===== src/rtl/ftc_link_arb.sv =====
// ftc_link_arb - round-robin arbiter/sequencer feeding one FTC-coded link.
//
// Picks one of NREQ requesters, forwards its DW-bit words as bursts of at most
// MAX_BURST beats, inserts GAP_CYCLES idle cycles between bursts and gates
// every beat on a credit held against the receive-side decoder buffer.
//
// Ports:
//   clk         rising-edge clock
//   rst         synchronous active-high reset
//   req_valid   per-requester word valid
//   req_data    requester i word at [i*DW +: DW]
//   req_last    current word ends the requester's packet
//   req_ready   one-hot or zero; word accepted when valid & ready
//   enc_data    registered word to the encoder
//   enc_valid   enc_data carries a new word this cycle (one cycle per word)
//   enc_src     index of the requester that sourced enc_data (holds)
//   credit_ret  one word drained from the receive buffer
//   credits     current credit count
//   busy        FSM not idle
//
// Build option: define FTC_IDLE_HOLD_EN to keep enc_data at the last
// transmitted word while enc_valid is low; otherwise it reads 0 when idle.

module ftc_link_arb #(
  parameter int unsigned NREQ       = 4,
  parameter int unsigned DW         = 32,
  parameter int unsigned MAX_BURST  = 4,
  parameter int unsigned GAP_CYCLES = 1,
  parameter int unsigned CREDITS    = 8
) (
  input  logic                 clk,
  input  logic                 rst,
  input  logic [NREQ-1:0]      req_valid,
  input  logic [NREQ*DW-1:0]   req_data,
  input  logic [NREQ-1:0]      req_last,
  output logic [NREQ-1:0]      req_ready,
  output logic [DW-1:0]        enc_data,
  output logic                 enc_valid,
  output logic [2:0]           enc_src,
  input  logic                 credit_ret,
  output logic [3:0]           credits,
  output logic                 busy
);

  localparam logic [3:0] CreditsMax = 4'(CREDITS);
  localparam logic [3:0] BurstMax   = 4'(MAX_BURST);
  localparam logic [3:0] NreqW      = 4'(NREQ);
  localparam logic [2:0] LastIdx    = 3'(NREQ - 1);
  localparam logic [2:0] GapLast    = (GAP_CYCLES == 0) ? 3'd0 : 3'(GAP_CYCLES - 1);
  localparam bit         HasGap     = (GAP_CYCLES != 0);

  typedef enum logic [1:0] {StIdle, StXfer, StGap} state_e;

  state_e        state_q, state_d;
  logic [2:0]    grant_q, grant_d;
  logic [2:0]    rr_q, rr_d;
  logic [3:0]    beat_q, beat_d;
  logic [2:0]    gap_q, gap_d;
  logic [3:0]    credits_q, credits_d;
  logic [DW-1:0] enc_data_q, enc_data_d;
  logic          enc_valid_q, enc_valid_d;
  logic [2:0]    enc_src_q, enc_src_d;

  // Zero-extended to 8 so a 3-bit index is always in range.
  logic [7:0]    valid_ext, last_ext;
  logic [DW-1:0] sel_data;
  logic [2:0]    pick;
  logic          pick_found;
  logic [3:0]    cand;
  logic          hs;
  logic          burst_end;
  logic          ret_ok;

  assign valid_ext = 8'(req_valid);
  assign last_ext  = 8'(req_last);

  // Word of the granted requester.
  always_comb begin
    sel_data = '0;
    for (int unsigned i = 0; i < NREQ; i++) begin
      if (grant_q == 3'(i)) sel_data = req_data[i*DW +: DW];
    end
  end

  // First valid requester searching upward from the rr pointer, with wrap.
  always_comb begin
    pick       = rr_q;
    pick_found = 1'b0;
    cand       = '0;
    for (int unsigned i = 0; i < NREQ; i++) begin
      cand = {1'b0, rr_q} + 4'(i);
      if (cand >= NreqW) cand = cand - NreqW;
      if (!pick_found && valid_ext[cand[2:0]]) begin
        pick       = cand[2:0];
        pick_found = 1'b1;
      end
    end
  end

  assign hs        = (state_q == StXfer) && (credits_q != 4'd0) && valid_ext[grant_q];
  assign burst_end = hs && (last_ext[grant_q] || ((beat_q + 4'd1) == BurstMax));
  // A return while already full is spurious: the buffer is empty.
  assign ret_ok    = credit_ret && (credits_q != CreditsMax);

  // State register.
  always_ff @(posedge clk) begin
    if (rst) begin
      state_q     <= StIdle;
      grant_q     <= '0;
      rr_q        <= '0;
      beat_q      <= '0;
      gap_q       <= '0;
      credits_q   <= CreditsMax;
      enc_data_q  <= '0;
      enc_valid_q <= 1'b0;
      enc_src_q   <= '0;
    end else begin
      state_q     <= state_d;
      grant_q     <= grant_d;
      rr_q        <= rr_d;
      beat_q      <= beat_d;
      gap_q       <= gap_d;
      credits_q   <= credits_d;
      enc_data_q  <= enc_data_d;
      enc_valid_q <= enc_valid_d;
      enc_src_q   <= enc_src_d;
    end
  end

  // Next-state logic.
  always_comb begin
    state_d = state_q;
    grant_d = grant_q;
    rr_d    = rr_q;
    beat_d  = beat_q;
    gap_d   = gap_q;
    case (state_q)
      StIdle: begin
        if (pick_found) begin
          grant_d = pick;
          beat_d  = '0;
          state_d = StXfer;
        end
      end
      StXfer: begin
        // Stalls on missing valid or zero credits simply hold the grant.
        if (hs) begin
          beat_d = beat_q + 4'd1;
          if (burst_end) begin
            rr_d    = (grant_q == LastIdx) ? 3'd0 : grant_q + 3'd1;
            beat_d  = '0;
            gap_d   = '0;
            state_d = HasGap ? StGap : StIdle;
          end
        end
      end
      StGap: begin
        if (gap_q == GapLast) begin
          state_d = StIdle;
        end else begin
          gap_d = gap_q + 3'd1;
        end
      end
      default: state_d = StIdle;
    endcase
  end

  // Datapath next-state: credits and the registered encoder word.
  always_comb begin
    credits_d   = credits_q - {3'b000, hs} + {3'b000, ret_ok};
    enc_valid_d = hs;
    enc_src_d   = hs ? grant_q : enc_src_q;
`ifdef FTC_IDLE_HOLD_EN
    enc_data_d  = hs ? sel_data : enc_data_q;
`else
    enc_data_d  = hs ? sel_data : '0;
`endif
  end

  // Outputs.
  always_comb begin
    req_ready = '0;
    for (int unsigned i = 0; i < NREQ; i++) begin
      req_ready[i] = (state_q == StXfer) && (grant_q == 3'(i)) && (credits_q != 4'd0);
    end
    busy      = (state_q != StIdle);
    credits   = credits_q;
    enc_data  = enc_data_q;
    enc_valid = enc_valid_q;
    enc_src   = enc_src_q;
  end

endmodule

===== config.mk =====
export PLATFORM = ihp-sg13g2
export DESIGN_NAME = ftc_link_arb
export DESIGN_NICKNAME = d
export VERILOG_FILES = /design/src/rtl/ftc_link_arb.sv
export SDC_FILE = /design/constraint.sdc
export NUM_CORES = 1
export LEC_CHECK = 0
export BUFFER_PORTS_ARGS = -buffer_cell sg13g2_buf_4
export CORE_ASPECT_RATIO = 0.8
export CORE_MARGIN = 22
export CORE_UTILIZATION = 35
export CTS_CLUSTER_SIZE = 8
export DETAILED_ROUTE_END_ITERATION = 8
export PLACE_DENSITY = 0.66
export SETUP_SLACK_MARGIN = 0.4
export SYNTH_ARGS = -nofsm -noshare
export SYNTH_HDL_FRONTEND = slang
export SYNTH_SLANG_ARGS = --single-unit

===== constraint.sdc =====
create_clock -name clk -period 1.6 [get_ports clk]
set_clock_uncertainty 0.15 [all_clocks]
set_input_delay 0.32 -clock clk [delete_from_list [all_inputs] [get_ports clk]]
set_output_delay 0.32 -clock clk [all_outputs]
set_load 0.02 [all_outputs]

## Yosys cells after proc, flatten, opt, wreduce, memory -nomap -nowiden

Cells that the tools add are included.

- Output and inout port bits: 45
- Bits in registers: 55

- Equal/unequal tests: 12
- Add/subtract/negate cells: 12
- Muxes and demuxes: 42
- $lt $le $gt $ge: 9
- Reduce and logical (&&, ||, !) cells: 32
- Bitwise operators: 1

Operators with widths:

| operator | count |
|---|---|
| 32-bit two-way mux | 4 |
| 3-bit two-way mux | 12 |
| 3-bit by 4-bit < comparator with 1-bit output, second input constant | 5 |
| 1-bit binary-select mux with 3-bit select | 6 |
| 1-bit logical AND | 15 |
| 4-bit by 3-bit >= comparator with 1-bit output, second input constant | 3 |
| 4-bit two-way mux | 3 |
| 3-bit subtractor, second input constant | 4 |
| 1-bit two-way mux | 10 |
| 2-bit inequality test, second input constant | 5 |
| 3-bit by 2-bit adder with 4-bit output, second input constant | 2 |
| 2-bit two-way mux | 4 |
| 4-bit one-hot mux with 2 select lines | 1 |
| 4-bit AND reduction | 2 |
| 3-bit by 1-bit adder with 3-bit output, second input constant | 2 |
| 3-bit by 2-bit == test with 1-bit output, second input constant | 2 |
| 3-bit zero test | 2 |
| 2-bit one-hot mux with 3 select lines | 1 |
| 3-bit one-hot mux with 2 select lines | 1 |
| 3-bit AND reduction | 2 |
| 2-bit nonzero test | 3 |
| 3-bit by 1-bit adder with 4-bit output, second input constant | 1 |
| 4-bit by 1-bit adder with 4-bit output | 1 |
| 4-bit by 1-bit adder with 4-bit output, second input constant | 1 |
| 14 further kinds | 16 |

## Longest topological paths before layout

Gate-level depths: netlist (run 1).

- Depth after elaboration: 16
- Depth in mapped cells: 9

## Worst setup path before layout (run 1)

Ideal clock, no wire load.

- Kind: reg-to-reg
- Start: register rr_q[0]
- End: register grant_q[1]
- Setup slack: 0.181 ns
- Library setup time: 0.116 ns
- Buffers on the path: 2
- Data arrival time: 1.152 ns
- Stages on the path, launching flop included: 9
- Required time: 1.334 ns
- Period minus slack after synthesis: 1.419 ns
- Cells stage by stage: dfrbpq_1 -> buf_16 -> mux4_1 -> a221oi_1 -> and2_1 -> a21o_2 -> buf_8 -> mux2_1 -> nand2_2

- Word-level cells in the longest chain between the ends: 15
- Elaborated cells between the ends (all ways): 38
- Classes of those cells: add/sub (7); order compare (4); mux (20); reduce/logical (7)

Ends and longest elaborated chain:

| item | line | source |
|---|---|---|
| start: declaration | 56 | `logic [2:0] rr_q, rr_d;` |
| start signal: assignment | 120 | `rr_q <= rr_d;` |
| parallel branches: the longest is 15 deep, another holds 3-bit by 1-bit adder with 4-bit output | - |  |
| end signal: assignment | 119 | `grant_q <= grant_d;` |
| end: declaration | 55 | `logic [2:0] grant_q, grant_d;` |

Several ways; the timed one is not identified. The select of a mux whose other input is x is not followed.
A chain may end at the register's enable or synchronous reset.

## Final worst setup path (run 1)

- Start: input port req_valid[2]
- End: register beat_q[3]

- Word-level cells in the longest chain between the ends: 14
- Elaborated cells between the ends (all ways): 28
- Classes of those cells: eq/ne (2); mux (17); reduce/logical (9)

Ends and longest elaborated chain:

| item | line | source |
|---|---|---|
| start: declaration | 33 | `input logic [NREQ-1:0] req_valid,` |
| 1-bit binary-select mux with 3-bit select | 93 | `if (!pick_found && valid_ext[cand[2:0]]) begin` |
| 1-bit two-way mux (implied by the code) | 93 |  |
| 1-bit two-way mux | 93 |  |
| 1-bit zero test | 93 |  |
| 1-bit logical AND | 93 |  |
| 1-bit two-way mux | 93 |  |
| 1-bit zero test | 93 |  |
| 1-bit logical AND | 93 |  |
| 1-bit two-way mux | 93 |  |
| 1-bit zero test | 93 |  |
| 1-bit logical AND | 93 |  |
| 1-bit two-way mux | 93 |  |
| 2-bit inequality test (no source line) | - |  |
| 3-bit AND reduction (no source line) | - |  |
| end signal: assignment | 121 | `beat_q <= beat_d;` |
| end: declaration | 57 | `logic [3:0] beat_q, beat_d;` |

Parallel ways exist; a longest one is shown, timed or not. The select of a mux whose other input is x is not followed.

==> out/qor.csv, run 1 <==
stage;metric;value;unit
yosys;count leader, synth;a22oi_1;
place;count of placed standard cells including taps;584;
place;pre-CTS setup slack;0.0112;ns
worst_hold_path;class of the most critical hold timing path;reg -> reg;
floorplanning;count of pins on the block boundary;184;
setup_path;CP peak stage delay;0.22;ns
setup_path;Worst Path Required;1.50;ns
global_routing;wire length of the first global-routing pass;27800;µm
yosys;sequential-to-total area share from yosys stat;48.5;%
pwr;pwr dens;489;nW/µm²
clock_tree;Clk Latency, worst-skew pair;0.17;ns
yosys;post-synthesis cell type count;36;
yosys;flip-flop and latch count after synthesis;55;
place;# port buffers;183;
pwr;Cell Int Power;0.00339;W
setup_path;CP Data Arrival Time;1.34;ns
yosys;post-synthesis area per instance;16.9;µm²
run_status;outcome;finished clean;
pwr;relative contribution of the clock network to total power;17.1;%
setup_path;Slowest cell on crit path;or2_2;
drt;remaining design rule violation count;0;
sta;RSZ-0062 raised after global routing;true;
global_routing;global routing usage on Metal3;11.9;%
global_routing;total gr overflow;0;
floorplanning;total number of tap cells;0;
yosys;Ys Warns;1;
drt;via/cell ratio;5.58;
cells_and_area;# nets final;762;
cells_and_area;number of diodes added for antenna fixing;0;
cells_and_area;Area Growth Syn to Fin;72.0;%
floorplanning;overall die height;157;µm
pwr;proportion of power drawn by flip-flops and latches;45.9;%
drt;final routed wirelength across all metal layers;19100;µm
setup_path;cells traversed along the worst timing path;buf_4 > mux4_1 > nand4_1 > buf_2 > or2_2 > inv_1 > a21oi_1 > a21oi_1;
floorplanning;starting density of the core;36.1;%
setup_path;worst setup path end;beat_q[3]$_SDFFE_PP0P_;
clock_tree;TritonCTS clock tree;done;
setup_path;r2r setup slk;0.16;ns
drt;per-cell routed wire length;30.3;µm
setup_path;launching element of the worst setup path;req_valid[2];
yosys;number of cells produced by synthesis;328;
drt;routed length on Metal4;567;µm
sta;final slew viol count;0;
pwr;Sw Ratio;27.4;%
clock_tree;number of buffers added to fix hold violations after cts;0;
pwr;peak supply drop;5000;µV
sta;Slew HR;89.2;%
clock_tree;number of sinks handled by clock tree synthesis;55;
sta;setup TNS;0;ns
yosys;post-synthesis instance area;5560;µm²
drt;Metal3 wire length;7360;µm
setup_path;Worst Reg2Reg Path Length in Cells;7;
cells_and_area;final core area utilization;62.0;%
place;final weighted congestion in routability-driven placement;0.606;
sta;fmax;0.692;GHz
global_routing;GRT Metal4 Usage;0.206;%
setup_path;biggest fanout along the worst timing path;8;
clock_tree;root buf cell;buf_8;
drt;detailed-routing iteration count for the pre-antenna-repair pass;4;
clock_tree;Clk pin slew, worst setup/hold paths;0.03;ns
global_routing;layer with the highest usage after global routing;Metal2;
drt;Metal2 wire length;11100;µm
global_routing;Total GRT Usage;8.80;%
sta;number of hold-slack violations in the final timing report;0;
floorplanning;DIE WIDTH;185;µm
setup_path;Crit path top cell by count;a21oi_1;
clock_tree;maximum number of buffers from clock root to sink;2;
yosys;flip-flop cell with the highest count after synthesis;dfrbpq_1;
setup_path;endpoint type of the worst setup path;flop;
clock_tree;number of buffers created by CTS;9;
sta;Final period util;90.3;%
floorplanning;cell row count;29;
drt;final antenna-violating net count;0;
sta;max-fanout violation count;0;
yosys;proportion of netlist area held by the largest area contributor;48.5;%
place;hpwl dp;15900;µm
job;MaxCap Viol Count;0;
pwr;Power Total;0.00467;W
setup_path;sum of buffers and inverters on the critical path;3;
cells_and_area;fraction of layout instances using a drive strength above 1;44.9;%
sta;Worst Slack Setup Final;0.155;ns
yosys;top cells by area in the synthesized netlist;dfrbpq_1 48%, a22oi_1 13%, a21oi_1 8.2%;
pwr;net switching power of the design;0.00128;W
drt;detailed router's first-iteration violation count;191;
global_routing;via count of the first global-routing pass;3637;
yosys;most frequent cells after synthesis;69 x a22oi_1, 55 x dfrbpq_1, 50 x a21oi_1, 17 x nor2_1, 14 x buf_1;
clock_tree;H-tree lvl count;3;
global_routing;antenna violations before repair;0;
floorplanning;core footprint;15400;µm²
global_routing;global-route Metal2 utilization;24.7;%
floorplanning;full die area;29000;µm²
setup_path;Worst Setup Start Kind;input pin;
sta;Min Clock Period, post-route;1.45;ns
pwr;leakage power figure;446;nW
setup_path;FF-to-FF Start;rr_q[0]$_SDFFE_PP0P_;
yosys;leading area contributor after synthesis;dfrbpq_1;
setup_path;Critical R2R Capture;grant_q[1]$_SDFFE_PP0P_;
setup_path;worst setup path class;in -> reg;
sta;final setup fails;0;
pwr;part of the total power dissipated in combinational logic;37.0;%
global_routing;pin count of the biggest net entering global routing;9;
setup_path;Levels on crit path;8;
setup_path;cell family contributing the most delay on the critical path;simple AND/OR/NAND/NOR gates;
sta;slew of the pin with the lowest slew margin;0.270;ns
drt;detailed-route via count;3506;
cells_and_area;non-filler instance count after layout;628;
through the flow:
stage	hold slack, ns	instance area (µm²)
floorplan	0.115	6300
global placement	0.118	8900
detailed placement	0.125	8900
CTS	0.135	9460
global route	0.134	9560
finish	0.126	9560
layer usage:
metal / vias to the layer above / part of all wire [%]
Metal1: 1820 / -
Metal2: 1606 / 58
Metal3: 80 / 39
Metal4: 0 / 3.0
Metal5: - / 0
worst register-to-register path, delay by kind of cell (launching register included):
family	cells	stage delay, ns
buffers and inverters	2	0.27
AO/OA/AOI/OAI	3	0.47
multiplexers	1	0.19
AND/OR/NAND/NOR	1	0.04
flip-flops	1	0.22
state kept, by name (all words and copies together), names as in the netlist:
register / flops
enc_valid: 1
credits: 4
rr_q: 3
state_q: 2
beat_q: 4
enc_src: 3
enc_data: 32
gap_q: 3
grant_q: 3
what timing repair did:
item	4_1_cts	5_1_grt
gates resized for setup	33	5
pin swaps	14	7
endpoints found under the setup margin	59	59
setup buffers	19	9
power by group through the flow:
stage          sequential (W)  combinational (W)  clock, W
2_1_floorplan         0.00222           0.000905         0
3_3_place_gp          0.00218            0.00150         0
3_5_place_dp          0.00218            0.00152         0
4_1_cts               0.00214            0.00167  0.000829
5_1_grt               0.00215            0.00187  0.000870
6_report              0.00214            0.00173  0.000800
kinds of logic after synthesis:
| group | synth area share (%) |
|---|---|
| buffers and inverters | 6.76 |
| XOR/XNOR | 1.04 |
| AO/OA/AOI/OAI | 25.3 |
| flip-flops | 48.5 |
| AND/OR/NAND/NOR | 14.8 |
| other | 0.131 |
| multiplexers | 3.43 |
how the worst min path moves through the flow:
stage | depth (start not counted) | end | from | slack, ns
2_1_floorplan | 1 | beat_q[3]$_SDFFE_PP0P_ | beat_q[3]$_SDFFE_PP0P_ | 0.11
3_3_place_gp | 1 | enc_src[2]$_SDFFE_PP0P_ | enc_src[2]$_SDFFE_PP0P_ | 0.12
3_5_place_dp | 1 | enc_src[2]$_SDFFE_PP0P_ | enc_src[2]$_SDFFE_PP0P_ | 0.13
4_1_cts | 1 | enc_src[2]$_SDFFE_PP0P_ | enc_src[2]$_SDFFE_PP0P_ | 0.13
5_1_grt | 2 | state_q[0]$_SDFFE_PP0P_ | rst | 0.13
6_report | 1 | enc_src[2]$_SDFFE_PP0P_ | enc_src[2]$_SDFFE_PP0P_ | 0.13
cell type report:
type / count / area (µm²)
Tie cell: 55 / 399
Inverter: 10 / 56.2
Sequential cell: 55 / 2710
Timing Repair Buffer: 255 / 3420
Multi-Input combinational cell: 237 / 2720
Fill cell: 815 / 5850
Clock buffer: 15 / 256
Clock inverter: 1 / 5.44
layout by cell type (no fill, tap or decap), types with 9 or more instances in the layout:
master,instances
buf_2,14
dfrbpq_1,46
inv_1,10
nand2_1,10
dfrbpq_2,9
tiehi,55
buf_1,51
a21oi_1,14
buf_8,19
o21ai_1,10
nor3_1,10
a21oi_2,36
buf_4,185
a22oi_1,69
nor2_1,14
No activity file was read; power rests on OpenSTA's default activity.
==> run 2, diff against run 1 <==
--- a/config.mk
+++ b/config.mk
@@ -8,10 +8,10 @@
 export BUFFER_PORTS_ARGS = -buffer_cell sg13g2_buf_4
 export CORE_ASPECT_RATIO = 0.8
 export CORE_MARGIN = 22
-export CORE_UTILIZATION = 35
+export CORE_UTILIZATION = 47
 export CTS_CLUSTER_SIZE = 8
 export DETAILED_ROUTE_END_ITERATION = 8
-export PLACE_DENSITY = 0.66
+export PLACE_DENSITY = 0.84
 export SETUP_SLACK_MARGIN = 0.4
 export SYNTH_ARGS = -nofsm -noshare
 export SYNTH_HDL_FRONTEND = slang
==> out/qor.csv, run 2 (synthesis gave the netlist of run 1 again) <==
stage;metric;value;unit;change
sta;number of hold-slack violations in the final timing report;0;;unchanged
cells_and_area;Area Growth Syn to Fin;77.2;%;
clock_tree;number of sinks handled by clock tree synthesis;55;;unchanged
place;# port buffers;183;;unchanged
cells_and_area;count of filler cells inserted in the layout;375;;-54%
pwr;leakage power figure;207;nW;-54%
clock_tree;root buf cell;buf_4;;
clock_tree;number of buffers created by CTS;9;;unchanged
sta;final setup fails;0;;unchanged
place;final weighted congestion in routability-driven placement;0.542;;-11%
clock_tree;TritonCTS clock tree;done;;
setup_path;worst setup path class;reg -> out;;
setup_path;endpoint type of the worst setup path;output pin;;
floorplanning;total number of tap cells;0;;unchanged
sta;Slew HR;88.2;%;-0.98 points
sta;Min Clock Period, post-route;1.55;ns;+0.104 ns
clock_tree;Clk Latency, worst-skew pair;0.24;ns;+0.07 ns
sta;Final Hold Slack;0.0950;ns;-0.0313 ns
cells_and_area;number of flip-flops in the largest register;32;;unchanged
place;hpwl dp;16000;µm;+0.62%
cells_and_area;# nets final;780;;+2.4%
clock_tree;Clk pin slew, worst setup/hold paths;0.06;ns;+0.03 ns
setup_path;Worst Path Required;1.13;ns;-0.37 ns
global_routing;via count of the first global-routing pass;3622;;-0.41%
global_routing;Total GRT Usage;11.1;%;+2.3 points
global_routing;pin count of the biggest net entering global routing;9;;unchanged
drt;per-cell routed wire length;32.2;µm;+6.2%
cells_and_area;final core area utilization;85.8;%;+24 points
setup_path;CP Data Arrival Time;1.08;ns;-0.26 ns
worst_hold_path;class of the most critical hold timing path;in -> reg;;
global_routing;wire length of the first global-routing pass;28200;µm;+1.3%
drt;detailed-route via count;3905;;+11%
sta;Final period util;96.8;%;+6.5 points
drt;remaining design rule violation count;0;;unchanged
sta;setup TNS;0;ns;unchanged
floorplanning;full die area;23400;µm²;-19%
cells_and_area;commonest cells after routing, fill and taps aside;199 x buf_4, 69 x a22oi_1, 55 x tiehi;;
pwr;peak supply drop;11000;µV;+120%
clock_tree;H-tree lvl count;3;;unchanged
clock_tree;maximum number of buffers from clock root to sink;2;;unchanged
sta;max-fanout violation count;0;;unchanged
floorplanning;count of pins on the block boundary;184;;unchanged
drt;detailed-routing iteration count for the pre-antenna-repair pass;4;;unchanged
floorplanning;starting density of the core;48.4;%;+12 points
cells_and_area;most common cell after layout, fill and taps aside;buf_4;;
place;pre-CTS setup slack;0.00224;ns;-0.00894 ns
global_routing;total gr overflow;0;;unchanged
sta;final slew viol count;0;;unchanged
sta;fmax;0.646;GHz;-6.7%
pwr;pwr dens;468;nW/µm²;-4.1%
setup_path;biggest fanout along the worst timing path;4;;-4
drt;via/cell ratio;6.04;;+8.3%
floorplanning;cell row count;25;;-14%
drt;final antenna-violating net count;0;;unchanged
setup_path;Worst Setup Start Kind;flop;;
job;MaxCap Viol Count;0;;unchanged
sta;slew of the pin with the lowest slew margin;0.295;ns;+0.0245 ns
drt;final routed wirelength across all metal layers;20800;µm;+9.3%
cells_and_area;fraction of layout instances using a drive strength above 1;48.0;%;+3.1 points
floorplanning;overall die height;141;µm;-9.9%
global_routing;antenna violations before repair;0;;unchanged
cells_and_area;number of diodes added for antenna fixing;0;;unchanged
sta;Worst Slack Setup Final;0.0513;ns;-0.104 ns
floorplanning;DIE WIDTH;166;µm;-10%
sta;RSZ-0062 raised after global routing;true;;
drt;detailed router's first-iteration violation count;336;;+76%
floorplanning;core footprint;11500;µm²;-26%
setup_path;r2r setup slk;0.09;ns;-0.07 ns
run_status;outcome;finished clean;;
[run 2: cell count changes in the layout (fill, tap and decap cells not counted), sizes merged]
| cell | delta |
|---|---|
| buf | +18 |
[run 2: where the power goes]
part | internal, W | switching (W)
clock network | 0.000252 | 0.000317
registers | 0.00207 | 0.0000681
logic | 0.000969 | 0.000936
[run 2: repair_timing]
action / 4_1_cts / 5_1_grt
gates cloned: 0 / 0
endpoints found under the hold margin: 0 / 0
endpoints found under the setup margin: 60 / 63
setup buffers: 28 / 19
pin swaps: 23 / 18
resized for setup: 53 / 25
hold buffers: 0 / 0
[run 2: worst max-delay path: stages, from the launching register on]
cell and delay (ns):
dfrbpq_2 0.21, nor2b_2 0.12, and3_2 0.17, buf_1 0.08, and3_1 0.14, buf_4 0.12
[run 2: through the flow]
step | total power (W) | cells | area (µm²)
5_1_grt | 0.00480 | 646 | 9850
6_report | 0.00461 | 646 | 9850
4_1_cts | 0.00442 | 627 | 9530
2_1_floorplan | 0.00313 | 382 | 6300
3_3_place_gp | 0.00364 | 583 | 8850
3_5_place_dp | 0.00367 | 583 | 8850
[run 2: area by class of cell]
cell class / instances / area [µm²] / share of cell area, %
tie cells: 55 / 399 / 4.05
repair buffers: 273 / 3740 / 38.0
flip-flops and latches: 55 / 2710 / 27.6
multi-input cells: 237 / 2750 / 27.9
clock buffers: 15 / 174 / 1.77
inverters: 10 / 61.7 / 0.626
clock inverters: 1 / 5.44 / 0.0553
[run 2: final timing paths]
path	end	cells past startpoint	start
worst max-delay path	req_ready[1]	5	state_q[0]$_SDFFE_PP0P_
worst min-delay path	grant_q[2]$_SDFFE_PP0P_	2	rst
worst max register to register	credits[3]$_SDFF_PP1_	10	credits[3]$_SDFF_PP1_
worst min register to register	enc_src[2]$_SDFFE_PP0P_	1	enc_src[2]$_SDFFE_PP0P_
[run 2: metal layers]
layer	vias up	track usage, %	wire length [µm]
Metal1	1855	-	-
Metal2	1823	31.9	11000
Metal3	227	14.3	7860
Metal4	0	0.470	1930
Metal5	-	0	0
